===== config.mk =====
export PLATFORM = ihp-sg13g2
export DESIGN_NAME = mac_seq_ctrl
export DESIGN_NICKNAME = d
export VERILOG_FILES = /design/src/rtl/mac_seq_ctrl.sv
export SDC_FILE = /design/constraint.sdc
export NUM_CORES = 1
export LEC_CHECK = 0
export BUFFER_PORTS_ARGS = -buffer_cell sg13g2_buf_2
export CAP_MARGIN = 20
export CORE_MARGIN = 20
export CORE_UTILIZATION = 50
export CTS_BUF_LIST = sg13g2_buf_4 sg13g2_buf_8
export CTS_CLUSTER_SIZE = 5
export DETAILED_ROUTE_END_ITERATION = 12
export PLACE_DENSITY = 0.78
export SKIP_LAST_GASP = 1
export SLEW_MARGIN = 20
export SYNTH_ARGS = -nofsm -noshare
export SYNTH_HDL_FRONTEND = slang
export SYNTH_SLANG_ARGS = --single-unit

===== constraint.sdc =====
create_clock -name i_clk -period 2.2 [get_ports i_clk]
set_input_delay 0.33 -clock i_clk [delete_from_list [all_inputs] [get_ports i_clk]]
set_output_delay 0.33 -clock i_clk [all_outputs]
set_load 0.005 [all_outputs]

===== src/rtl/mac_seq_ctrl.sv =====
// Job sequencer for the 16-bit FloatSD4 MAC pipeline: issues N operand beats into stage 1,
// drives the shared stage inhibit, counts stage-4 results, tags the last and pulses done.
module mac_seq_ctrl #(
  parameter int CNT_W = 8,
  parameter int Q_W   = 5
) (
  input  logic             i_clk,
  input  logic             i_rst_n,
  input  logic             i_start,
  input  logic [CNT_W-1:0] i_len,
  input  logic [Q_W-1:0]   i_Q_frac,
  input  logic             i_abort,
  input  logic             i_src_valid,
  output logic             o_src_ready,
  output logic             o_pipe_valid,
  output logic             o_pipe_inhibit,
  input  logic             i_res_valid,
  input  logic             i_sink_ready,
  output logic             o_res_last,
  output logic [Q_W-1:0]   o_Q_frac,
  output logic             o_busy,
  output logic             o_done
);

  typedef enum logic [1:0] {
    IDLE  = 2'd0,
    RUN   = 2'd1,
    DRAIN = 2'd2,
    DONE  = 2'd3
  } state_t;

  state_t           state_q, state_d;
  logic [CNT_W-1:0] issue_cnt_q, issue_cnt_d;
  logic [CNT_W-1:0] ret_cnt_q, ret_cnt_d;
  logic [CNT_W-1:0] len_q, len_d;
  logic [Q_W-1:0]   q_frac_q, q_frac_d;

  logic             inhibit;
  logic             active;
  logic             issue;
  logic             retire;
  logic [CNT_W-1:0] len_m1;

  assign len_m1  = len_q - CNT_W'(1);
  assign inhibit = i_res_valid & ~i_sink_ready;
  assign active  = (state_q == RUN) | (state_q == DRAIN);
  // The issue guard on issue_cnt also keeps the counter from ever passing len_q.
  assign issue   = (state_q == RUN) & i_src_valid & ~inhibit & (issue_cnt_q != len_q) & ~i_abort;
  assign retire  = i_res_valid & i_sink_ready & active;

  assign o_pipe_inhibit = inhibit;
  assign o_pipe_valid   = issue;
  assign o_src_ready    = issue;
  assign o_res_last     = i_res_valid & active & (ret_cnt_q == len_m1);
  assign o_Q_frac       = q_frac_q;
  assign o_busy         = (state_q != IDLE);
  assign o_done         = (state_q == DONE);

  always_comb begin
    // NOTE: every _d takes its hold value first, so no branch can leave a latch behind.
    state_d     = state_q;
    issue_cnt_d = issue_cnt_q;
    ret_cnt_d   = ret_cnt_q;
    len_d       = len_q;
    q_frac_d    = q_frac_q;

    if (issue)  issue_cnt_d = issue_cnt_q + CNT_W'(1);
    if (retire) ret_cnt_d   = ret_cnt_q + CNT_W'(1);

    case (state_q)
      IDLE: begin
        if (i_start && (i_len != '0) && !i_abort) begin
          len_d       = i_len;
          q_frac_d    = i_Q_frac;
          issue_cnt_d = '0;
          ret_cnt_d   = '0;
          state_d     = RUN;
        end
      end
      RUN: begin
        if (issue && (issue_cnt_q == len_m1)) state_d = DRAIN;
      end
      DRAIN: begin
        if (retire && (ret_cnt_q == len_m1)) state_d = DONE;
      end
      DONE: begin
        state_d = IDLE;
      end
      default: begin
        state_d = IDLE;
      end
    endcase

    // Abort wins over everything; results still in flight leave the pipe uncounted.
    if (i_abort) begin
      state_d     = IDLE;
      issue_cnt_d = '0;
      ret_cnt_d   = '0;
    end
  end

  // NOTE: state registers use non-blocking assignments so all flops update from pre-edge values.
  always_ff @(posedge i_clk or negedge i_rst_n) begin
    if (!i_rst_n) begin
      state_q     <= IDLE;
      issue_cnt_q <= '0;
      ret_cnt_q   <= '0;
      len_q       <= '0;
      q_frac_q    <= '0;
    end else begin
      state_q     <= state_d;
      issue_cnt_q <= issue_cnt_d;
      ret_cnt_q   <= ret_cnt_d;
      len_q       <= len_d;
      q_frac_q    <= q_frac_d;
    end
  end

endmodule


==> metrics.txt, run 1 <==
RSZ-0062 raised after global routing false; switching fraction of total power 0.205; H-tree Lvls 3; Worst Path Arrival between 1 and 1.5 ns; largest net degree at the start of global routing 9; vias 1548; first-pass GRT wire length 10000 um; setup bufs post-CTS 0; Hold Crit Class in -> reg; Final HPWL DP 4940 um; Die Y 123 um; worst slew pin tran between 0.6 and 0.7 ns; Synth Area per Inst approximately 17 um2; top cells by area, synth dfrbpq_1 44%, xor2_1 10%, mux2_1 6.8%, nor2_1 5.0%, nand2_1 3.1%; Final ANT Viol Nets 0; share of the synthesized area in the top cell type 0.438; endpoint of the worst hold path state_q[1]; launch point of the worst reg-to-reg path state_q[1]; Syn Nets 226; Metal4 wire len 83 um; final WL 6320 um; Peak VDD IR approximately 0.0036 V; Routed wire per std cell 25.6 um; maxcap violations 0; most numerous cell in the Yosys netlist dfrbpq_1; CTS tree done; Seq/Total Area, Yosys 0.438; final core occ 0.580; P_int 1100 uW; top_reg_cell synth dfrbpq_1; initial DRC count 79; crit start category flop; final setup fails 0; Hold WS ~0.25 ns; drt via density 6.27; FF-to-FF End issue_cnt_q[6]; Metal3 WL 2930 um; status finished, final reports clean; flop and latch count out of synthesis 31; crit end category output port; Clock Skews 0.00395 ns; Die Width 123 um; Syn Inst Count 206; max-slew violations 0; hold depth 2; flop-to-flop setup slack ~0.56 ns; Max-slew headroom 0.745; CP max FO 8; Req. time, crit path 1.87 ns; Nets 268; number of buffers created by CTS 9; sw power 283 uW; wl on Metal2 3300 um; clock transition at the registers of the reported paths around 0.040 ns; Final Hold Viols 0; Hold-fix buffers, CTS 0; tap cells 0; min Tclk post-route 1.73 ns; DRT Pass-1 Iters 4; Starting Density 0.526; Clk pwr share 0.203; max-fanout violation count 0; vias in the first global route about 1.6k; post-synth top area cell dfrbpq_1; synth unique cells 31; initial antenna violation count 0; YS warnings 1; Final Cycle Share 0.787; Die ar. approximately 0.015 mm2; fmax 577 MHz; synthesized area ~0.0035 mm2; Sequential Power Share 0.630; Post-CTS Resized 0; most frequent cells after synthesis 31 x dfrbpq_1, 24 x nor2_1, 24 x xor2_1, 15 x nand2_1, 13 x mux2_1; post-route cell area 0.00382 mm2; Overflow after GRT 0; Core ar. 0.00659 mm2; Placed Area around 0.0037 mm2; total track usage 0.0594; Worst-Skew Late Latency 0.22 ns; I/O pins 31; Max Used Layer Metal4; Area Growth Syn to Fin 10.3%; FF-to-FF path depth 5; critical setup path kind reg -> out; global placement routability congestion 0.539; Logic pwr share 0.167; Fin Setup TNS 0 ns; Power per Cell Area 361 mW/mm2; Pleak 0.192 uW; IO Port Bufs 30; DRC viols 0; n_diodes 0; clk buf depth 2; # clock sinks 31; root buffer selected by CTS buf_4; row count 21; min-delay src i_abort; share of cells above drive strength 1 0.178
[metal layers]
metal,vias to the layer above,GRT usage
Metal2,711,0.145
Metal5,-,0
Metal3,26,0.0982
Metal1,811,-
Metal4,0,0
[through the flow]
| step | cells | setup WS (ns) | power (uW) |
|---|---|---|---|
| after global placement | 237 | 0.458 | 1100 |
| after detailed placement | 237 | 0.429 | 1110 |
| after floorplan | 206 | 0.867 | 1050 |
| after CTS | 247 | 0.454 | 1390 |
| after global routing | 247 | 0.322 | 1430 |
| final | 247 | 0.468 | 1380 |
[how the worst max path moves through the flow]
stage | end | cells past startpoint | slack (ns) | start
after global placement | ret_cnt_q[7] | 6 | 0.46 | i_abort
after floorplan | o_res_last | 6 | 0.87 | len_q[1]
after CTS | o_res_last | 6 | 0.45 | len_q[3]
after global routing | o_res_last | 6 | 0.32 | len_q[2]
after detailed placement | issue_cnt_q[6] | 6 | 0.43 | i_abort
final | o_res_last | 6 | 0.47 | len_q[2]
[layout by cell type (no fill, tap or decap)]
master,instances
a21o_1,1
a21oi_1,4
a21oi_2,2
a221oi_1,1
a22oi_1,2
and2_1,8
and3_1,2
and4_1,2
buf_1,10
buf_2,30
buf_4,9
dfrbpq_1,31
inv_1,6
mux2_1,13
mux2_2,1
nand2_1,15
nand2b_1,7
nand3_1,5
nand3b_1,3
nand4_1,10
nor2_1,24
nor2b_1,10
nor3_1,3
nor4_1,5
nor4_2,2
o21ai_1,7
or2_1,2
or3_1,1
xnor2_1,7
xor2_1,24
[registers in the layout, summed over array words and instances, names as in the netlist]
name,cells
issue_cnt_q,8
len_q,8
o_Q_frac,5
ret_cnt_q,8
state_q,2
[area by class of cell]
class,count,area [um2]
multi-input combinational,161,1800
clock inverter,1,5.44
clock buffer,9,131
fill,357,2770
inverter,5,27.2
sequential,31,1520
timing repair buffer,40,345
[worst max-delay path, stage by stage (launching register included)]
cell and delay [ns]:
dfrbpq_1 0.25, nor4_2 0.31, nand2_1 0.19, o21ai_1 0.13, a22oi_1 0.12, and3_1 0.10
buf_2 0.07
[power by group through the flow]
stage / sequential (uW) / combinational (uW) / clock, uW
floorplan: 867 / 180 / 0
global placement: 875 / 225 / 0
detailed placement: 878 / 228 / 0
CTS: 870 / 230 / 286
global route: 874 / 250 / 306
finish: 869 / 230 / 280
[logic make-up (layout without fill, tap and decap cells)]
| group | count (synthesis) | in the layout | share of synthesized area |
|---|---|---|---|
| XOR/XNOR | 31 | 31 | 0.130 |
| AND/OR/NAND/NOR | 99 | 99 | 0.263 |
| multiplexers | 14 | 14 | 0.0738 |
| AO/OA/AOI/OAI | 17 | 17 | 0.0513 |
| buffers and inverters | 14 | 55 | 0.0435 |
| flip-flops | 31 | 31 | 0.438 |
Power figures use the tool's default switching activity.
==> inputs of run 2 (changes only) <==
==> constraint.sdc (replaced) <==
create_clock -name i_clk -period 1.81 [get_ports i_clk]
set_input_delay 0.2715 -clock i_clk [delete_from_list [all_inputs] [get_ports i_clk]]
set_output_delay 0.2715 -clock i_clk [all_outputs]
set_load 0.005 [all_outputs]
==> run 2 against run 1 <==
Net effect:
- non-clock buffer count grew 2
- combinational power is 22% higher
- critical path type unchanged
- sequential power increased by 22%
- global-route usage is 0.079 points lower
==> metrics.txt, run 2 (same netlist as run 1, synthesis figures left out) <==
CP max FO 8; Routed wire per std cell 24.8 um; most frequent cells in the layout 31 x dfrbpq_1, 30 x buf_2, 24 x xor2_1, 24 x nor2_1, 15 x nand2_1; Pleak 0.190 uW; max-fanout violation count 0; wl on Metal2 3150 um; worst slew pin tran between 0.3 and 0.4 ns; Hold-fix buffers, CTS 0; Overflow after GRT 0; tap cells 0; Area Growth Syn to Fin 10.7%; total track usage 0.0586; clock transition at the registers of the reported paths 0.03 ns; commonest non-fill, non-tap cell in the layout dfrbpq_1; status finished, final reports clean; first-pass GRT wire length between 9000 and 10000 um; Metal4 wire len 254 um; Crit path largest cell delay 0.23 ns; Power per Cell Area 437 mW/mm2; drt via density a little over 6; Starting Density 0.526; clk buf depth 2; Req. time, crit path 1.54 ns; vias in the first global route 1575; maxcap violations 0; dpl ws 0.266 ns; Core ar. approximately 0.0066 mm2; row count 21; Hold Crit Class in -> reg; Worst Path Arrival 1.36 ns; Filler cells 359; Max Used Layer Metal4; Die ar. 0.0152 mm2; largest net degree at the start of global routing 9; post-route setup slack 0.182 ns; I/O pins 31; IO Port Bufs 30; root buffer selected by CTS buf_4; critical setup path kind reg -> out; DRC viols 0; share of cells above drive strength 1 0.177; n_diodes 0; number of buffers created by CTS 9; Clock Skews 0.00602 ns; global placement routability congestion 0.539; max-slew violations 0; Post-CTS Resized 0; biggest regs issue_cnt_q (8), len_q (8), ret_cnt_q (8); Final Hold Viols 0; H-tree Lvls 3; fmax approximately 600 MHz; CTS tree done; CP most frequent cell nor2_1; Metal3 WL 2770 um; RSZ-0062 raised after global routing false; sequence of cells on the critical path buf_1 -> nor2_1 -> and2_1 -> a221oi_1 -> nor2_1 -> and3_1 -> buf_2; initial DRC count 67; Die Y 123 um; Max-slew headroom 0.878; Final HPWL DP 4990 um; Fin Setup TNS 0 ns; DRT Pass-1 Iters 4; Final ANT Viol Nets 0; crit start category flop; final setup fails 0; Worst-Skew Late Latency 0.22 ns; crit end category output port; vias approximately 1.5k; Final Cycle Share 0.899; Die Width between 100 and 150 um; initial antenna violation count 0; final WL 6170 um; min Tclk post-route roughly 1.6 ns; Nets 270; crit path max-delay cell type nor2_1; setup bufs post-CTS 0; Peak VDD IR 0.00253 V; # clock sinks 31
[run 2: cell count changes in the layout (fill, tap and decap cells not counted), sizes merged]
cell  previous run  this run
buf             49        51
[run 2: critical path, delay by kind of cell (launching register included)]
kind                   cells  cell delay (ns)
DFF                        1             0.19
buffers and inverters      2             0.24
and+or+nand+nor            4             0.60
AOI/OAI and AO/OA          1             0.11
[run 2: power breakdown]
part	switching [uW]	internal, uW
registers	47.9	1010
clock network	157	183
logic	138	142
[run 2: cell type report]
class / instances / area (um2) / area share
clock buffers: 9 / 131 / 0.0340
inverters: 5 / 27.2 / 0.00709
repair buffers: 42 / 359 / 0.0936
clock inverters: 1 / 5.44 / 0.00142
flip-flops and latches: 31 / 1520 / 0.396
multi-input cells: 161 / 1800 / 0.468
[run 2: routing by layer]
layer / vias to the layer above / global-route usage
Metal1: 819 / -
Metal2: 678 / 0.144
Metal3: 45 / 0.0961
Metal4: 0 / 0
Metal5: - / 0
[run 2: worst paths after layout]
kind / start / to / slack, ns / cells past startpoint
max reg2reg: state_q[0] / ret_cnt_q[7] / 0.41 / 6
min in group asynchronous: i_rst_n / len_q[3] / 0.30 / 1
max in group asynchronous: i_rst_n / o_Q_frac[4] / 1.01 / 3
min: i_abort / state_q[1] / 0.19 / 2
max: len_q[1] / o_res_last / 0.18 / 7
min reg2reg: o_Q_frac[4] / o_Q_frac[4] / 0.32 / 1
[run 2: metrics by stage]
stage | instance area (um2) | hold slack, ns | utilization | power (uW) | std cells
6_report | 3840 | 0.190 | 0.582 | 1680 | 249
2_1_floorplan | 3470 | 0.307 | - | 1270 | 206
3_5_place_dp | 3700 | 0.312 | 0.562 | 1350 | 239
5_1_grt | 3840 | 0.168 | 0.582 | 1750 | 249
4_1_cts | 3840 | 0.181 | 0.582 | 1680 | 249
3_3_place_gp | 3700 | 0.309 | 0.562 | 1340 | 239
==> inputs of run 3 (changes only) <==
--- a/config.mk
+++ b/config.mk
@@ -6,7 +6,6 @@
 export NUM_CORES = 1
 export LEC_CHECK = 0
 export BUFFER_PORTS_ARGS = -buffer_cell sg13g2_buf_2
-export CAP_MARGIN = 20
 export CORE_MARGIN = 20
 export CORE_UTILIZATION = 50
 export CTS_BUF_LIST = sg13g2_buf_4 sg13g2_buf_8
==> constraint.sdc (replaced) <==
create_clock -name i_clk -period 1.7 [get_ports i_clk]
set_input_delay 0.255 -clock i_clk [delete_from_list [all_inputs] [get_ports i_clk]]
set_output_delay 0.255 -clock i_clk [all_outputs]
set_load 0.005 [all_outputs]
==> run 3 against run 2 <==
Net effect:
- final cell count did not move
- clock power is 5% higher
- sequential share of layout area barely moved
- clock skew down 0.0027 ns
- via count down 1.2%
- sequential power rose by 7%
- power is 6.4% higher
- count of clock-buffer cells in the layout stayed put
- routed wire length up 0.15%
- hold slack lost 0.022 ns
==> metrics.txt, run 3 (same netlist as run 1, synthesis figures left out) <==
largest net degree at the start of global routing 9; first-pass GRT wire length 9840 um; most frequent cells in the layout 32 x buf_2, 31 x dfrbpq_1, 24 x xor2_1, 24 x nor2_1, 15 x nand2_1; Sequential Power Share 0.631; Final ANT Viol Nets 0; max-slew violations 0; root buffer selected by CTS buf_4; P_int roughly 1400 uW; RSZ-0062 raised after global routing false; sw power 365 uW; final WL 6180 um; Metal2 Usage GRT 0.147; n_diodes 0; final core occ 0.583; clock transition at the registers of the reported paths ~0.03 ns; Final Hold Viols 0; switching fraction of total power 0.204; Pleak 0.186 uW; maxcap violations 0; row count 21; global placement routability congestion 0.531; Die Y 123 um; Die Width 123 um; clk buf depth 2; worst slew pin tran 0.303 ns; number of buffers created by CTS 9; Hold Crit Class in -> reg; Non-Filler Instances around 250; Clk pwr share 0.200; crit end category output port; gr busiest metal Metal2; Core ar. approximately 0.0066 mm2; Crit path largest cell delay 0.21 ns; Post-CTS Resized 0; vias between 1.5k and 2k; biggest regs issue_cnt_q (8), len_q (8), ret_cnt_q (8); Nets 270; crit start category flop; Starting Density 0.526; min Tclk post-route approximately 1.6 ns; H-tree Lvls 3; CTS tree done; Final HPWL DP 4900 um; GRT Metal4 Usage 0; DRT Pass-1 Iters 4; I/O pins 31; Final Cycle Share 0.929; Req. time, crit path 1.44 ns; Hold WS 0.168 ns; Peak VDD IR 0.00429 V; vias in the first global route 1602; initial antenna violation count 0; total track usage 0.0590; final setup fails 0; tap cells 0; Die ar. approximately 0.015 mm2; crit path max-delay cell type nor2_1; commonest non-fill, non-tap cell in the layout buf_2; Clock Skews about 0.0033 ns; drt via density 6.12; Power per Cell Area roughly 460 mW/mm2; CP max FO 8; Area Growth Syn to Fin 10.8%; Placed Instances 239; DRC viols 0; # clock sinks 31; Fin Setup TNS 0 ns; Logic pwr share 0.169; Filler cells 374; Metal3 Resource Use GR 0.0954; initial DRC count 94; Routed wire per std cell 24.8 um; sequence of cells on the critical path buf_1 -> nor2_1 -> nor3_1 -> a221oi_1 -> nor2_1 -> and3_1 -> buf_2; IO Port Bufs 30; Hold-fix buffers, CTS 0; CP most frequent cell nor2_1; Worst Path Arrival 1.32 ns; Overflow after GRT 0; setup bufs post-CTS 0; Worst-Skew Late Latency 0.22 ns; share of cells above drive strength 1 0.185; critical setup path kind reg -> out; max-fanout violation count 0; fmax 633 MHz; Max-slew headroom 0.879; status finished, final reports clean
==> run 3: cell type report <==
cell class / instances / area (um2) / share of cell area
Clock inverter: 1 / 5.44 / 0.00142
Multi-Input combinational cell: 161 / 1800 / 0.468
Clock buffer: 9 / 131 / 0.0340
Timing Repair Buffer: 42 / 363 / 0.0945
Sequential cell: 31 / 1520 / 0.395
Inverter: 5 / 27.2 / 0.00709
==> run 3: stage by stage <==
stage               total power (uW)  cell area [um2]  worst slack (ns)
floorplan                       1360             3470             0.442
CTS                             1790             3840            0.0990
global placement                1420             3710             0.245
finish                          1780             3840             0.120
detailed placement              1430             3710             0.190
global route                    1860             3840            0.0126
==> run 3: worst max-delay path: cells and delay by family (launching register included) <==
kind | cells | cell delay (ns)
buf+inv | 2 | 0.24
flops | 1 | 0.19
simple gates | 4 | 0.47
compound gates | 1 | 0.21
==> run 3: power by group through the flow <==
stage	Sequential, uW	Clock (uW)	Combinational (uW)
after detailed placement	1140	0	298
after floorplan	1120	0	233
after CTS	1130	367	299
after global placement	1130	0	291
final	1130	357	301
after global routing	1130	397	328
==> run 3: worst paths after layout <==
| kind | start | endpoint | slack (ns) | cells after the start |
|---|---|---|---|---|
| min | i_abort | state_q[1] | 0.17 | 2 |
| max in group asynchronous | i_rst_n | len_q[0] | 0.95 | 3 |
| min in group asynchronous | i_rst_n | ret_cnt_q[7] | 0.27 | 1 |
| max | len_q[1] | o_res_last | 0.12 | 7 |
| min reg2reg | o_Q_frac[1] | o_Q_frac[1] | 0.32 | 1 |
| max reg2reg | state_q[0] | ret_cnt_q[7] | 0.30 | 6 |
==> run 3: layer usage <==
metal | wire [um] | part of all wire | vias up
Metal2 | 3210 | 0.52 | 684
Metal4 | 105 | 0.017 | 2
Metal3 | 2860 | 0.46 | 27
Metal5 | 2 | 0.00032 | -
Metal1 | - | - | 811
